`config.mk`:
```
export PLATFORM = asap7
export DESIGN_NAME = rain_scheduler
export DESIGN_NICKNAME = d
export VERILOG_FILES = /design/src/rtl/rain_scheduler.sv
export SDC_FILE = /design/constraint.sdc
export NUM_CORES = 1
export LEC_CHECK = 0
export BUFFER_PORTS_ARGS = -buffer_cell BUFx4_ASAP7_75t_R
export CAP_MARGIN = 20
export CORE_UTILIZATION = 45
export CORNER = TC
export DETAILED_ROUTE_END_ITERATION = 6
export REMOVE_ABC_BUFFERS = 1
export SLEW_MARGIN = 25
export SYNTH_ARGS = -nofsm -noshare
export SYNTH_HDL_FRONTEND = slang
export SYNTH_SLANG_ARGS = --single-unit
```
`constraint.sdc`:
```
# times in ps, capacitances in fF
create_clock -name pclk -period 1890 [get_ports pclk]
set_input_delay 283.5 -clock pclk [delete_from_list [all_inputs] [get_ports pclk]]
set_output_delay 283.5 -clock pclk [all_outputs]
set_load 5 [all_outputs]
```
`src/rtl/rain_scheduler.sv`:
```
// rain_scheduler: sequencing controller for the falling-character display.
//
// Keeps up to SLOTS falling characters (active, column, y, speed, ASCII).
// On each serviced frame it walks every slot (one per cycle) and drops live
// characters by their speed; every SPAWN_DIV frames it starts a new character
// in the lowest free slot, chosen from a free-running LFSR. Key hits are
// matched against live characters. Spawns and hits are written to the
// character RAM through a one-cycle write strobe.
//
// Ports:
//   pclk, reset                  pixel clock, synchronous active-high reset
//   frame_start, pause           frame pulse, level freeze of fall/spawn
//   key_valid, key_ascii         one-cycle key pulse with uppercase ASCII
//   rd_slot -> rd_active/rd_col/rd_y/rd_ascii   renderer readout of one slot
//   ram_wraddr, ram_data, ram_wren              character RAM write port
//   score, miss                  saturating hit / fall-off counters
//   busy                         high while the controller is not idle
//
// LFSR: 16-bit Fibonacci, left shift, feedback = bit15^bit13^bit12^bit10.
module rain_scheduler #(
  parameter int SLOTS     = 16,
  parameter int COLS      = 80,
  parameter int V_LIMIT   = 464,
  parameter int SPAWN_DIV = 30
) (
  input  logic                       pclk,
  input  logic                       reset,
  input  logic                       frame_start,
  input  logic                       pause,
  input  logic                       key_valid,
  input  logic [7:0]                 key_ascii,
  input  logic [$clog2(SLOTS)-1:0]   rd_slot,
  output logic                       rd_active,
  output logic [6:0]                 rd_col,
  output logic [8:0]                 rd_y,
  output logic [7:0]                 rd_ascii,
  output logic [11:0]                ram_wraddr,
  output logic [7:0]                 ram_data,
  output logic                       ram_wren,
  output logic [7:0]                 score,
  output logic [7:0]                 miss,
  output logic                       busy
);
  localparam int IW = $clog2(SLOTS);
  localparam int CW = $clog2(SPAWN_DIV + 1);

  typedef enum logic [1:0] {S_IDLE, S_UPDATE, S_SPAWN, S_MATCH} state_t;

  state_t                  state_q, state_d;
  logic [IW-1:0]           idx_q, idx_d;
  logic [CW-1:0]           spawn_cnt_q, spawn_cnt_d;
  logic [15:0]             lfsr_q, lfsr_d;
  logic                    frame_pend_q, frame_pend_d;
  logic                    key_pend_q, key_pend_d;
  logic [7:0]              key_reg_q, key_reg_d;
  logic [SLOTS-1:0]        active_q, active_d;
  logic [SLOTS-1:0][6:0]   col_q, col_d;
  logic [SLOTS-1:0][8:0]   y_q, y_d;
  logic [SLOTS-1:0][2:0]   speed_q, speed_d;
  logic [SLOTS-1:0][7:0]   ascii_q, ascii_d;
  logic [7:0]              score_q, score_d, miss_q, miss_d;
  logic                    ram_wren_q, ram_wren_d;
  logic [11:0]             ram_wraddr_q, ram_wraddr_d;
  logic [7:0]              ram_data_q, ram_data_d;
  logic                    busy_q, busy_d;
  // Spawn decision made in the last UPDATE cycle, committed in SPAWN.
  logic                    spawn_ok_q, spawn_ok_d;
  logic [IW-1:0]           spawn_idx_q, spawn_idx_d;
  logic [2:0]              spawn_speed_q, spawn_speed_d;

  logic [9:0]              upd_sum;
  logic [CW-1:0]           cnt_next;
  logic                    free_found, hit_found;
  logic [IW-1:0]           free_idx, hit_idx;
  logic [4:0]              asc_off;

  always_comb begin
    state_d       = state_q;
    idx_d         = idx_q;
    spawn_cnt_d   = spawn_cnt_q;
    lfsr_d        = {lfsr_q[14:0], lfsr_q[15] ^ lfsr_q[13] ^ lfsr_q[12] ^ lfsr_q[10]};
    frame_pend_d  = frame_pend_q | (frame_start & ~pause);
    key_pend_d    = key_pend_q | key_valid;
    key_reg_d     = key_valid ? key_ascii : key_reg_q;
    active_d      = active_q;
    col_d         = col_q;
    y_d           = y_q;
    speed_d       = speed_q;
    ascii_d       = ascii_q;
    score_d       = score_q;
    miss_d        = miss_q;
    ram_wren_d    = 1'b0;
    ram_wraddr_d  = ram_wraddr_q;
    ram_data_d    = ram_data_q;
    spawn_ok_d    = spawn_ok_q;
    spawn_idx_d   = spawn_idx_q;
    spawn_speed_d = spawn_speed_q;
    upd_sum       = '0;
    cnt_next      = '0;
    free_found    = 1'b0;
    free_idx      = '0;
    hit_found     = 1'b0;
    hit_idx       = '0;
    asc_off       = '0;

    case (state_q)
      S_IDLE: begin
        if ((frame_pend_q | frame_start) & ~pause) begin
          state_d      = S_UPDATE;
          idx_d        = '0;
          frame_pend_d = 1'b0;
        end else if (key_pend_q | key_valid) begin
          state_d = S_MATCH;
        end
      end

      S_UPDATE: begin
        upd_sum = {1'b0, y_q[idx_q]} + {7'd0, speed_q[idx_q]};
        if (active_q[idx_q]) begin
          if (upd_sum > 10'(V_LIMIT)) begin
            active_d[idx_q] = 1'b0;
            if (miss_q != 8'hFF) miss_d = miss_q + 8'd1;
          end else begin
            y_d[idx_q] = upd_sum[8:0];
          end
        end
        if (idx_q == IW'(SLOTS - 1)) begin
          cnt_next = spawn_cnt_q + 1'b1;
          if (cnt_next == CW'(SPAWN_DIV)) begin
            spawn_cnt_d = '0;
            state_d     = S_SPAWN;
            // Decide now from next-cycle values (post-update occupancy and
            // the LFSR value SPAWN will see) so the RAM strobe is registered
            // out during the SPAWN cycle itself.
            for (int i = SLOTS - 1; i >= 0; i--) begin
              if (!active_d[i]) begin
                free_found = 1'b1;
                free_idx   = IW'(i);
              end
            end
            asc_off       = (lfsr_d[15:11] >= 5'd26) ? lfsr_d[15:11] - 5'd26 : lfsr_d[15:11];
            spawn_ok_d    = free_found;
            spawn_idx_d   = free_idx;
            spawn_speed_d = 3'd1 + {1'b0, lfsr_d[8:7]};
            if (free_found) begin
              ram_wren_d   = 1'b1;
              ram_wraddr_d = {5'd0, ({1'b0, lfsr_d[6:0]} < 8'(COLS)) ? lfsr_d[6:0]
                                                                     : lfsr_d[6:0] - 7'd48};
              ram_data_d   = 8'h41 + {3'd0, asc_off};
            end
          end else begin
            spawn_cnt_d = cnt_next;
            state_d     = S_IDLE;
          end
        end else begin
          idx_d = idx_q + 1'b1;
        end
      end

      S_SPAWN: begin
        // Column and character are already held in the RAM write registers.
        if (spawn_ok_q) begin
          active_d[spawn_idx_q] = 1'b1;
          y_d[spawn_idx_q]      = '0;
          col_d[spawn_idx_q]    = ram_wraddr_q[6:0];
          speed_d[spawn_idx_q]  = spawn_speed_q;
          ascii_d[spawn_idx_q]  = ram_data_q;
        end
        spawn_ok_d = 1'b0;
        state_d    = S_IDLE;
      end

      S_MATCH: begin
        for (int i = SLOTS - 1; i >= 0; i--) begin
          if (active_q[i] && ascii_q[i] == key_reg_q) begin
            hit_found = 1'b1;
            hit_idx   = IW'(i);
          end
        end
        if (hit_found) begin
          active_d[hit_idx] = 1'b0;
          if (score_q != 8'hFF) score_d = score_q + 8'd1;
          ram_wren_d   = 1'b1;
          ram_wraddr_d = {5'd0, col_q[hit_idx]};
          ram_data_d   = 8'h20;
        end
        // A key arriving in this very cycle stays pending for the next match.
        key_pend_d = key_valid;
        state_d    = S_IDLE;
      end

      default: state_d = S_IDLE;
    endcase

    busy_d = (state_d != S_IDLE);
  end

  always_ff @(posedge pclk) begin
    if (reset) begin
      state_q       <= S_IDLE;
      idx_q         <= '0;
      spawn_cnt_q   <= '0;
      lfsr_q        <= 16'hACE1;
      frame_pend_q  <= 1'b0;
      key_pend_q    <= 1'b0;
      key_reg_q     <= '0;
      active_q      <= '0;
      col_q         <= '0;
      y_q           <= '0;
      speed_q       <= '0;
      ascii_q       <= '0;
      score_q       <= '0;
      miss_q        <= '0;
      ram_wren_q    <= 1'b0;
      ram_wraddr_q  <= '0;
      ram_data_q    <= '0;
      busy_q        <= 1'b0;
      spawn_ok_q    <= 1'b0;
      spawn_idx_q   <= '0;
      spawn_speed_q <= '0;
    end else begin
      state_q       <= state_d;
      idx_q         <= idx_d;
      spawn_cnt_q   <= spawn_cnt_d;
      lfsr_q        <= lfsr_d;
      frame_pend_q  <= frame_pend_d;
      key_pend_q    <= key_pend_d;
      key_reg_q     <= key_reg_d;
      active_q      <= active_d;
      col_q         <= col_d;
      y_q           <= y_d;
      speed_q       <= speed_d;
      ascii_q       <= ascii_d;
      score_q       <= score_d;
      miss_q        <= miss_d;
      ram_wren_q    <= ram_wren_d;
      ram_wraddr_q  <= ram_wraddr_d;
      ram_data_q    <= ram_data_d;
      busy_q        <= busy_d;
      spawn_ok_q    <= spawn_ok_d;
      spawn_idx_q   <= spawn_idx_d;
      spawn_speed_q <= spawn_speed_d;
    end
  end

  assign rd_active  = active_q[rd_slot];
  assign rd_col     = col_q[rd_slot];
  assign rd_y       = y_q[rd_slot];
  assign rd_ascii   = ascii_q[rd_slot];
  assign ram_wraddr = ram_wraddr_q;
  assign ram_data   = ram_data_q;
  assign ram_wren   = ram_wren_q;
  assign score      = score_q;
  assign miss       = miss_q;
  assign busy       = busy_q;
endmodule
```
# Word level (Yosys, flattened, before mapping)
# Index checks and enable logic that the tools add are counted.
# word_totals
in_bits,17
regBits,531
elab_cells,331
# classes
bitwise_logic,16
order_cmp,10
n_eq_ne,32
n_reduce_logical,36
n_mux,147
add_sub_neg,9
# ops
op,count
two-way mux 144 bit,3
one-hot mux 144 bit (2 select lines),1
bitwise AND 144 bit,1
bitwise mux 144 bit,1
NOT 144 bit,1
two-way mux 4 bit,35
bitwise mux 128 bit,1
== test 8 bit,16
bitwise mux 112 bit,1
two-way mux 16 bit,5
binary-select mux 9 bit (select 4 bit),2
demux 9 bit (select 4 bit),2
binary-select mux 7 bit (select 4 bit),2
two-way mux 1 bit,50
bitwise mux 48 bit,1
two-way mux 12 bit,4
two-way mux 8 bit,6
one-hot mux 16 bit (3 select lines),1
two-way mux 9 bit,4
bitwise AND 16 bit,2
binary-select mux 8 bit (select 4 bit),1
demux 8 bit (select 4 bit),1
NOT 16 bit,2
demux 7 bit (select 4 bit),1
other kinds (46),106

# Longest topological paths before layout
# Gate-level depths: netlist of run 1.
# depth
word_depth,32
mapped_depth,27

# Worst setup path before layout of run 1
# Ideal clock, no wire load.
# synth_path
kind,input-to-output
startpoint,in rd_slot[0]
endpoint,out rd_col[1]
n_path_buf,3
stages,8
arrival_time_ps,520.6
required_ps,1606.5
path_slack_ps,1085.9
path_cell_list,BUFx2 BUFx2 BUFx2 NAND2x1 OA211x2 OR3x1 OA211x2 AO21x1
# synth_via
elab_chain_cells,2
# synth_lines
element,line_no,rtl
from (decl),32,"input logic [$clog2(SLOTS)-1:0] rd_slot,"
binary-select mux 7 bit (select 4 bit),247,assign rd_col = col_q[rd_slot];
two-way mux 7 bit (not written as such),247,
to (decl),34,"output logic [6:0] rd_col,"
# No other way between the ends. The select of a mux whose other input is x is not followed.

# Worst setup path after layout of run 1
# layout_path
startpoint,reg idx_q[1]
endpoint,reg y_q[89] in the netlist's numbering
# layout_via
elab_chain_cells,8
# layout_lines
element,line_no,rtl
from (decl),50,"logic [IW-1:0] idx_q, idx_d;"
from (signal assigned),223,idx_q <= idx_d;
"parallel branches: the longest is 8 deep, another holds adder 9 x 3 -> 10 bit",--,
to (signal assigned),231,y_q <= y_d;
to (decl),58,"logic [SLOTS-1:0][8:0] y_q, y_d;"
# Parallel ways; which one is timed is not known. The select of a mux whose other input is x is not followed.
# A chain may end at the register's enable or synchronous reset.

==> results.rst, run 1 <==
.. list-table::
   :header-rows: 1

   * - Metric
     - Value
   * - Unrepaired setup endpoints after global routing
     - no
   * - Setup Total Neg Slack
     - 0 ps
   * - Timing-limited maximum frequency
     - approximately 830 MHz
   * - Commonest non-fill, non-tap cell in the layout
     - OA211x2_ASAP7_75t_R
   * - Number of instances in the synthesized netlist
     - roughly 3800
   * - Peak ir drop on the vdd network
     - approximately 0.0012 V
   * - Share of async-settable or async-resettable flops after synthesis
     - 0%
   * - Final Cycle Share
     - between 60% and 70%
   * - Cts bufs inserted
     - 30
   * - Final weighted congestion in routability-driven placement
     - a little over 0.6
   * - Worst clock skew on the final layout
     - 17.2 ps
   * - Total overflow reported by the global router
     - 0
   * - Required time of the worst setup path
     - 1984 ps
   * - Wirelength, routed
     - 13.4 mm
   * - Total DRC errors in the routed layout
     - 0
   * - Launching element type of the critical path
     - flip-flop
   * - Postcts setup bufs
     - 0
   * - Power per cell area
     - between 1500 and 2000 nW/um2
   * - Proportion of power drawn by the clock network
     - about a third
   * - Start-to-end type of the worst setup path
     - flip-flop to flip-flop
   * - Iteration-0 DRC count of the detailed router
     - about 1100
   * - Hold Fails Final Rpt
     - 0
   * - HPWL after detailed placement
     - roughly 8.4 mm
   * - Die area
     - roughly 1200 um2
   * - Residual antenna-violating net count after detailed routing
     - 0
   * - Worst-skew pair later-pin latency
     - roughly 110 ps
   * - Total vias in the final route
     - roughly 36000
   * - Inserted Diodes
     - 0
   * - Syn_area_per_cell
     - between 0.1 and 0.15 um2
   * - Register clock-pin slew on the reported worst setup and hold paths
     - roughly 21 ps
   * - Core area
     - about 1000 um2
   * - Starting Density
     - 45.3%
   * - Number of top-level pins
     - 80
   * - Level count of the clock H-tree
     - 1
   * - Stage delay of the slowest cell on the critical path
     - around 150 ps
   * - # rows
     - 119
   * - Number of iterations in the first detailed-routing pass
     - 4
   * - Buffering stage count on the worst path with inverters included
     - 5
   * - Gate family responsible for the most delay along the worst path
     - compound AO/OA/AOI/OAI gates
   * - Sw power
     - roughly 230 uW
   * - Sequential element share of the synthesized area
     - about a third
   * - Clock root buffer
     - BUFx8_ASAP7_75t_R
   * - Hold buffers post-CTS
     - 0
   * - End of the worst hold path
     - lfsr_q[10]$_SDFF_PP1_
   * - Fraction of power consumed by combinational cells
     - a little over a fifth
   * - Die span in x
     - around 34 um
   * - Synth Cell Area
     - between 400 and 500 um2
   * - Tightest Hold Check Type
     - flip-flop to flip-flop
   * - Pin count of the biggest net entering global routing
     - around 130
   * - Vias in the first global route
     - roughly 30000
   * - Final max-slew violation count
     - 0
   * - Area growth from synthesis to layout
     - 1.96%
   * - Transition time of the tightest slew-check pin
     - approximately 240 ps
   * - Share of final-layout standard cells stronger than drive strength 1
     - between 30 and 40%
   * - Ratio of routed vias to standard cells
     - about 9.2
   * - CTS max path bufs
     - 3
   * - Maximum fanout along the worst path
     - 70
   * - Switching share of power
     - between 30% and 40%
   * - Cell-by-cell listing of the critical path
     - BUFx6f, BUFx24, BUFx24, OA211x2, OR3x1, OA211x2, AO21x1, FAx1, INVx1, AND2x2, AND5x1, OR4x1, OR5x1, AO21x1, AOI22x1, AO32x1, BUFx3, AO32x1, NOR2x1, OAI22x1, AND2x4
   * - Flops & latches, synth
     - a little over 500
   * - Max-capacitance violation count
     - 0
   * - Reg2reg start
     - idx_q[1]$_SDFFE_PP0P_
   * - Worst setup slack for register-to-register paths
     - 692 ps
   * - Crit-path slowest cell
     - DFFHQNx3_ASAP7_75t_R
   * - Cell depth of the worst min-delay path
     - 1
   * - Post-layout power
     - between 700 and 800 uW
   * - Internal power
     - 537 uW
   * - Number of buffers inserted by port buffering
     - just over 70
   * - CTS sink cnt
     - just over 500
   * - YS warnings
     - 1
   * - Most frequent cells in the layout
     - OA211x2_ASAP7_75t_R (630), NAND2x1_ASAP7_75t_R (606), DFFHQNx1_ASAP7_75t_R (507), INVx1_ASAP7_75t_R (320), AO21x1_ASAP7_75t_R (204)
   * - First-pass GRT wire length
     - approximately 19 mm
   * - Number of nets in the layout
     - ~3600
   * - Reg-to-reg critical path endpoint
     - y_q[89]$_SDFFE_PP0P_
   * - Worst-case headroom to the max-slew limit
     - 25.6%
   * - WL per Instance
     - around 3.4 um
   * - Tmin final
     - between 1000 and 1500 ps
   * - Overall die height
     - approximately 34 um
   * - Total routing resource utilization after global routing
     - between 10 and 15%
   * - Cell variety after synth
     - between 40 and 50
   * - Post-cts repair resize count
     - 0
   * - Kind of end point of the critical path
     - flip-flop
   * - Run status
     - finished, final reports clean
   * - Post-route core utilization
     - approximately 46%
   * - Worst EP arrival
     - ~1300 ps
   * - Cell count of the worst reg-to-reg path
     - 21
   * - Lkg Pwr
     - ~0.48 uW
   * - Main synth FF type
     - DFFHQNx1_ASAP7_75t_R
   * - Final setup violation count
     - 0
   * - Worst Hold Launch
     - lfsr_q[9]$_SDFF_PP0_
   * - Part of the total power dissipated in sequential elements
     - 43.5%
   * - TritonCTS clock tree
     - done
flip-flops by register name, indices dropped and copies added, names as in the netlist, 3 cells and up:
signal	count
active_q	16
ascii_q	112
col_q	112
idx_q	4
key_reg_q	8
lfsr_q	16
miss	8
ram_data	7
ram_wraddr	7
score	8
spawn_cnt_q	5
spawn_idx_q	4
spawn_speed_q	3
speed_q	48
y_q	144
power by group through the flow:
| stage | combinational, uW | sequential [uW] | clock (uW) |
|---|---|---|---|
| floorplan | 122 | 349 | 0 |
| global placement | 160 | 347 | 0 |
| detailed placement | 161 | 347 | 0 |
| CTS | 162 | 336 | 272 |
| global route | 171 | 335 | 281 |
| finish | 166 | 335 | 271 |
layer usage:
| metal | global-route usage, % | wire length (um) |
|---|---|---|
| M4 | 2.18 | 1170 |
| M7 | 0 | 0 |
| M5 | 1.88 | 310 |
| M2 | 31.5 | 5280 |
| M3 | 27.1 | 6660 |
| M6 | 0 | 0 |
through the flow:
stage          hold slack (ps)  cell area [um2]  std cells  setup WS [ps]
3_5_place_dp              46.8              461       3883            762
3_3_place_gp              47.8              460       3879            769
4_1_cts                   40.6              476       3939            755
2_1_floorplan             45.7              441       3474            189
5_1_grt                   43.9              479       3947            691
6_report                  44.9              479       3947            692
synth_stat cells (23+ instances only):
| master | instances | area [um2] |
|---|---|---|
| AO21x1_ASAP7_75t_R | 204 | 17.8 |
| AND4x1_ASAP7_75t_R | 23 | 2.35 |
| NAND2x1_ASAP7_75t_R | 606 | 53.0 |
| XOR2x2_ASAP7_75t_R | 31 | 4.97 |
| XNOR2x2_ASAP7_75t_R | 72 | 11.5 |
| OA211x2_ASAP7_75t_R | 630 | 73.5 |
| BUFx2_ASAP7_75t_R | 348 | 25.4 |
| OR3x1_ASAP7_75t_R | 181 | 15.8 |
| OAI21x1_ASAP7_75t_R | 32 | 3.73 |
| AOI21x1_ASAP7_75t_R | 32 | 3.73 |
| OR4x1_ASAP7_75t_R | 46 | 4.69 |
| OAI22x1_ASAP7_75t_R | 144 | 21.0 |
| OR2x2_ASAP7_75t_R | 51 | 4.46 |
| DFFHQNx1_ASAP7_75t_R | 509 | 148 |
| NOR2x1_ASAP7_75t_R | 97 | 8.49 |
| OA21x2_ASAP7_75t_R | 95 | 9.70 |
| AND2x2_ASAP7_75t_R | 185 | 16.2 |
| AND3x1_ASAP7_75t_R | 65 | 5.69 |
| INVx1_ASAP7_75t_R | 323 | 14.1 |
area by class of cell:
cell class | instances | area [um2]
inverter | 324 | 14.3
fill | 5353 | 557
tie | 7 | 0.306
clock inverter | 8 | 1.94
tap | 298 | 8.69
timing repair buffer | 119 | 14.3
sequential | 509 | 148
multi-input combinational | 2634 | 278
clock buffer | 48 | 12.6
worst max-delay path by stage:
stage | startpoint | end | slack, ps | cells past startpoint
CTS | idx_q[1]$_SDFFE_PP0P_ | y_q[82]$_SDFFE_PP0P_ | 755 | 20
global route | idx_q[1]$_SDFFE_PP0P_ | y_q[89]$_SDFFE_PP0P_ | 691 | 22
floorplan | idx_q[1]$_SDFFE_PP0P_ | y_q[17]$_SDFFE_PP0P_ | 189 | 19
finish | idx_q[1]$_SDFFE_PP0P_ | y_q[89]$_SDFFE_PP0P_ | 692 | 21
detailed placement | idx_q[1]$_SDFFE_PP0P_ | y_q[82]$_SDFFE_PP0P_ | 762 | 20
global placement | idx_q[1]$_SDFFE_PP0P_ | y_q[28]$_SDFFE_PP0P_ | 769 | 20
logic make-up after synthesis:
kind of cell | after synthesis | share of synthesized area (%)
and+or+nand+nor | 1317 | 25.4
AOI/OAI and AO/OA | 1213 | 30.2
DFF | 509 | 31.6
buffers and inverters | 701 | 9.15
xor gates and xnor gates | 103 | 3.52
adders and majority gates | 1 | 0.0435
other | 1 | 0.00932
Power figures use the tool's default switching activity.
==> run 2, diff against run 1 <==
Settings changed: ABC_AREA set to 1, PLACE_DENSITY set to 0.65.
Clock period 1890 ps to 1020 ps, I/O delays scaled along.
==> results.rst, run 2 <==
.. list-table::
   :header-rows: 1

   * - Metric
     - Value
   * - Run status
     - finished, final reports clean (unchanged)
   * - Clock root buffer
     - BUFx8_ASAP7_75t_R (unchanged)
   * - Final setup violation count
     - 0 (unchanged)
   * - # rows
     - 124 (was 119)
   * - Hold buffers post-CTS
     - 0 (unchanged)
   * - Part of the total power dissipated in sequential elements
     - 44.1% (was 43.5%)
   * - Number of iterations in the first detailed-routing pass
     - 4 (unchanged)
   * - Final Cycle Share
     - 91.3% (was 63.4%)
   * - Lkg Pwr
     - 0.525 uW (was 0.477 uW)
   * - Total DRC errors in the routed layout
     - 0 (unchanged)
   * - Worst-case headroom to the max-slew limit
     - 27.2% (was 25.6%)
   * - WL per Instance
     - 3.12 um (was 3.40 um)
   * - Final max-slew violation count
     - 0 (unchanged)
   * - Top cell types by occurrence after synthesis
     - INVx1_ASAP7_75t_R (684), OA21x2_ASAP7_75t_R (608), DFFHQNx1_ASAP7_75t_R (509) (was OA211x2_ASAP7_75t_R (630), NAND2x1_ASAP7_75t_R (606), DFFHQNx1_ASAP7_75t_R (509))
   * - Wirelength, routed
     - 14.5 mm (was 13.4 mm)
   * - Registers with the most flip-flops
     - y_q x144, ascii_q x112, col_q x112 (unchanged)
   * - Iteration-0 DRC count of the detailed router
     - 1102 (was 1114)
   * - Sequential element share of the synthesized area
     - 29.1% (was 31.6%)
   * - Synth Cell Area
     - 511 um2 (was 470 um2)
   * - Internal power
     - 964 uW (was 537 uW)
   * - Proportion of power drawn by the clock network
     - 35.2% (was 35.1%)
   * - Power per cell area
     - 2700 nW/um2 (was 1610 nW/um2)
   * - Flops & latches, synth
     - 509 (unchanged)
   * - Non-Filler Instances
     - 4634 (was 3947)
   * - Share of final-layout standard cells stronger than drive strength 1
     - 30.3% (was 35.6%)
   * - Starting Density
     - 45.4% (was 45.3%)
   * - Commonest non-fill, non-tap cell in the layout
     - INVx1_ASAP7_75t_R (was OA211x2_ASAP7_75t_R)
   * - Peak ir drop on the vdd network
     - 0.00176 V (was 0.00118 V)
   * - Register clock-pin slew on the reported worst setup and hold paths
     - 19 ps (was 21 ps)
   * - Timing-limited maximum frequency
     - 1070 MHz (was 834 MHz)
   * - Switching share of power
     - 31.3% (was 30.4%)
   * - Syn_area_per_cell
     - 0.114 um2 (was 0.122 um2)
   * - Residual antenna-violating net count after detailed routing
     - 0 (unchanged)
   * - Postcts setup bufs
     - 0 (unchanged)
   * - Number of instances in the synthesized netlist
     - 4499 (was 3845)
   * - Launching element type of the critical path
     - flip-flop (unchanged)
   * - Reg-to-reg critical path endpoint
     - y_q[14]$_SDFFE_PP0P_ (was y_q[89]$_SDFFE_PP0P_)
   * - Setup Total Neg Slack
     - 0 ps (unchanged)
   * - YS warnings
     - 1 (unchanged)
   * - Main synth FF type
     - DFFHQNx1_ASAP7_75t_R (unchanged)
   * - CTS sink cnt
     - 509 (unchanged)
   * - Reg2reg start
     - idx_q[0]$_SDFFE_PP0P_ (was idx_q[1]$_SDFFE_PP0P_)
   * - Inserted Diodes
     - 0 (unchanged)
   * - Number of nets in the layout
     - 4317 (was 3643)
   * - Top-count cell post-synth
     - INVx1_ASAP7_75t_R (was OA211x2_ASAP7_75t_R)
   * - Max-capacitance violation count
     - 0 (unchanged)
   * - Die span in x
     - 35.7 um (was 34.3 um)
   * - Number of fill cells
     - 5863 (was 5353)
   * - Pin count of the biggest net entering global routing
     - 194 (was 126)
   * - Worst-skew pair later-pin latency
     - 114 ps (was 115 ps)
   * - Required time of the worst setup path
     - 1122 ps (was 1984 ps)
   * - Number of flip-flops in the largest register
     - 144 (unchanged)
   * - Tmin final
     - 932 ps (was 1198 ps)
   * - Maximum fanout along the worst path
     - 27 (was 70)
   * - Total routing resource utilization after global routing
     - 13.1% (was 12.9%)
   * - Hold Fails Final Rpt
     - 0 (unchanged)
   * - Worst clock skew on the final layout
     - 15.5 ps (was 17.2 ps)
   * - Cts bufs inserted
     - 30 (unchanged)
   * - End of the worst hold path
     - lfsr_q[10]$_SDFF_PP1_ (unchanged)
   * - Cell variety after synth
     - 45 (was 48)
   * - Fraction of power consumed by combinational cells
     - 20.7% (was 21.5%)
   * - HPWL after detailed placement
     - 9.53 mm (was 8.38 mm)
   * - Overall die height
     - 35.7 um (was 34.3 um)
   * - Vias in the first global route
     - 33800 (was 29800)
   * - Kind of end point of the critical path
     - flip-flop (unchanged)
   * - Post-route standard cell area excluding fillers
     - 521 um2 (was 479 um2)
   * - Total overflow reported by the global router
     - 0 (unchanged)
   * - Cell type contributing the most total cell area after synthesis
     - DFFHQNx1_ASAP7_75t_R (unchanged)
   * - Number of buffers inserted by port buffering
     - 72 (unchanged)
   * - Worst setup slack for register-to-register paths
     - 88 ps (was 692 ps)
   * - Transition time of the tightest slew-check pin
     - 233 ps (was 238 ps)
   * - Share of async-settable or async-resettable flops after synthesis
     - 0% (unchanged)
   * - First-pass GRT wire length
     - 20.8 mm (was 19.0 mm)
   * - Core area
     - 1130 um2 (was 1040 um2)
   * - Post-cts repair resize count
     - 0 (unchanged)
   * - TritonCTS clock tree
     - done (unchanged)
   * - Final weighted congestion in routability-driven placement
     - 0.603 (was 0.618)
   * - Worst Hold Launch
     - lfsr_q[9]$_SDFF_PP0_ (unchanged)
   * - Ranking of synthesized cells by area
     - DFFHQNx1_ASAP7_75t_R (29%), OA21x2_ASAP7_75t_R (12%), NAND2x1_ASAP7_75t_R (8.7%), OA211x2_ASAP7_75t_R (6.6%), INVx1_ASAP7_75t_R (5.9%) (was DFFHQNx1_ASAP7_75t_R (32%), OA211x2_ASAP7_75t_R (16%), NAND2x1_ASAP7_75t_R (11%), BUFx2_ASAP7_75t_R (5.4%), OAI22x1_ASAP7_75t_R (4.5%))
   * - Worst hold margin
     - 48.3 ps (was 44.9 ps)
   * - Cell depth of the worst min-delay path
     - 1 (unchanged)
   * - Ratio of routed vias to standard cells
     - 8.71 (was 9.15)
   * - Level count of the clock H-tree
     - 1 (unchanged)
   * - Sw power
     - 440 uW (was 234 uW)
   * - Start-to-end type of the worst setup path
     - flip-flop to flip-flop (unchanged)
   * - Post-route core utilization
     - 46.2% (about the same)
   * - Unrepaired setup endpoints after global routing
     - no (unchanged)
   * - Placed cell count
     - 4567 (was 3883)
   * - Largest register by flop count
     - y_q (unchanged)
   * - Cell count of the worst reg-to-reg path
     - 20 (was 21)
   * - Die area
     - 1270 um2 (was 1180 um2)
   * - Tightest Hold Check Type
     - flip-flop to flip-flop (unchanged)
   * - Total vias in the final route
     - 40400 (was 36100)
   * - Area after DPL
     - 503 um2 (was 461 um2)
   * - Worst EP arrival
     - 1034 ps (was 1292 ps)
   * - Number of top-level pins
     - 80 (unchanged)
   * - CTS max path bufs
     - 3 (unchanged)
   * - Most frequent cells in the layout
     - INVx1_ASAP7_75t_R (680), OA21x2_ASAP7_75t_R (608), NAND2x1_ASAP7_75t_R (507), DFFHQNx1_ASAP7_75t_R (507), NOR2x1_ASAP7_75t_R (301) (was OA211x2_ASAP7_75t_R (630), NAND2x1_ASAP7_75t_R (606), DFFHQNx1_ASAP7_75t_R (507), INVx1_ASAP7_75t_R (320), AO21x1_ASAP7_75t_R (204))
   * - Yosys top cell area share
     - 29.1% (was 31.6%)
   * - Area growth from synthesis to layout
     - 1.93% (was 1.96%)
-- run 2: changes by cell type in the layout (fill, tap and decap cells not counted), sizes merged, moves of 42 or more --
cell | before | now
AND2 | 206 | 105
AO32 | 8 | 157
OAI21 | 32 | 152
NAND2 | 609 | 514
AOI21 | 32 | 156
OA211 | 630 | 290
OR4 | 46 | 4
OR2 | 51 | 1
OAI22 | 144 | 0
NOR2 | 97 | 306
INV | 328 | 700
OA21 | 95 | 608
OR3 | 181 | 95
-- run 2: metrics by stage --
stage                     worst slack [ps]  power [uW]
after detailed placement               128         923
after global routing                  81.4        1430
after floorplan                       -396         861
after global placement                 140         923
after CTS                              120        1400
final                                 88.4        1400
-- run 2: metal layers --
layer | wire (um) | vias to the layer above | global-route usage [%]
M1 | - | 14700 | -
M2 | 5410 | 22600 | 31.9
M3 | 7180 | 2858 | 27.6
M4 | 1600 | 220 | 2.12
M5 | 283 | 4 | 1.56
M6 | 1 | 0 | 0
M7 | 0 | - | 0
-- run 2: worst max-delay path by stage --
stage	from	to	slack, ps	cells after the start
2_1_floorplan	idx_q[0]$_SDFFE_PP0P_	ram_data[1]$_SDFFE_PP0P_	-396	22
3_3_place_gp	idx_q[0]$_SDFFE_PP0P_	y_q[16]$_SDFFE_PP0P_	140	20
3_5_place_dp	idx_q[0]$_SDFFE_PP0P_	y_q[59]$_SDFFE_PP0P_	128	20
4_1_cts	idx_q[0]$_SDFFE_PP0P_	y_q[14]$_SDFFE_PP0P_	120	20
5_1_grt	idx_q[0]$_SDFFE_PP0P_	y_q[13]$_SDFFE_PP0P_	81	20
6_report	idx_q[0]$_SDFFE_PP0P_	y_q[14]$_SDFFE_PP0P_	88	20
-- run 2: cell type report --
cell class	count	area (um2)	area share [%]
clock buffers	43	12.0	2.31
clock inverters	13	2.04	0.392
inverters	690	30.5	5.86
multi-input cells	2932	303	58.2
flip-flops and latches	509	148	28.5
well taps	311	9.07	1.74
tie cells	7	0.306	0.0588
repair buffers	129	15.3	2.93
-- run 2: logic make-up after synthesis --
group / share of synthesized area [%]
buffers and inverters: 11.6
other: 0.00856
AOI/OAI and AO/OA: 35.5
xor gates and xnor gates: 2.92
adders and majority gates: 0.0400
DFF: 29.1
and+or+nand+nor: 20.8
-- run 2: worst max-delay path, cell delays in order (launching register included) --
cell and delay, ps:
DFFHQNx3_ASAP7_75t_R 120, BUFx3_ASAP7_75t_R 71, NOR2x1_ASAP7_75t_R 75, BUFx6f_ASAP7_75t_R 51
NAND2x1_ASAP7_75t_R 22, NAND3x1_ASAP7_75t_R 13, NAND2x1_ASAP7_75t_R 21, NOR2x1_ASAP7_75t_R 37
NAND2x2_ASAP7_75t_R 30, NOR2x1_ASAP7_75t_R 28, NAND2x1_ASAP7_75t_R 35, NOR2x2_ASAP7_75t_R 19
NAND2x1_ASAP7_75t_R 23, NOR2x1_ASAP7_75t_R 20, INVx1_ASAP7_75t_R 16, OAI21x1_ASAP7_75t_R 32
AO32x1_ASAP7_75t_R 76, INVx1_ASAP7_75t_R 73, OA21x2_ASAP7_75t_R 52, INVx1_ASAP7_75t_R 39
OA21x2_ASAP7_75t_R 33
-- run 2: power by group through the flow --
stage	combinational (uW)	clock (uW)	sequential (uW)
after CTS	283	495	620
after global placement	282	0	641
after floorplan	214	0	647
after detailed placement	282	0	641
final	290	495	619
after global routing	298	513	618
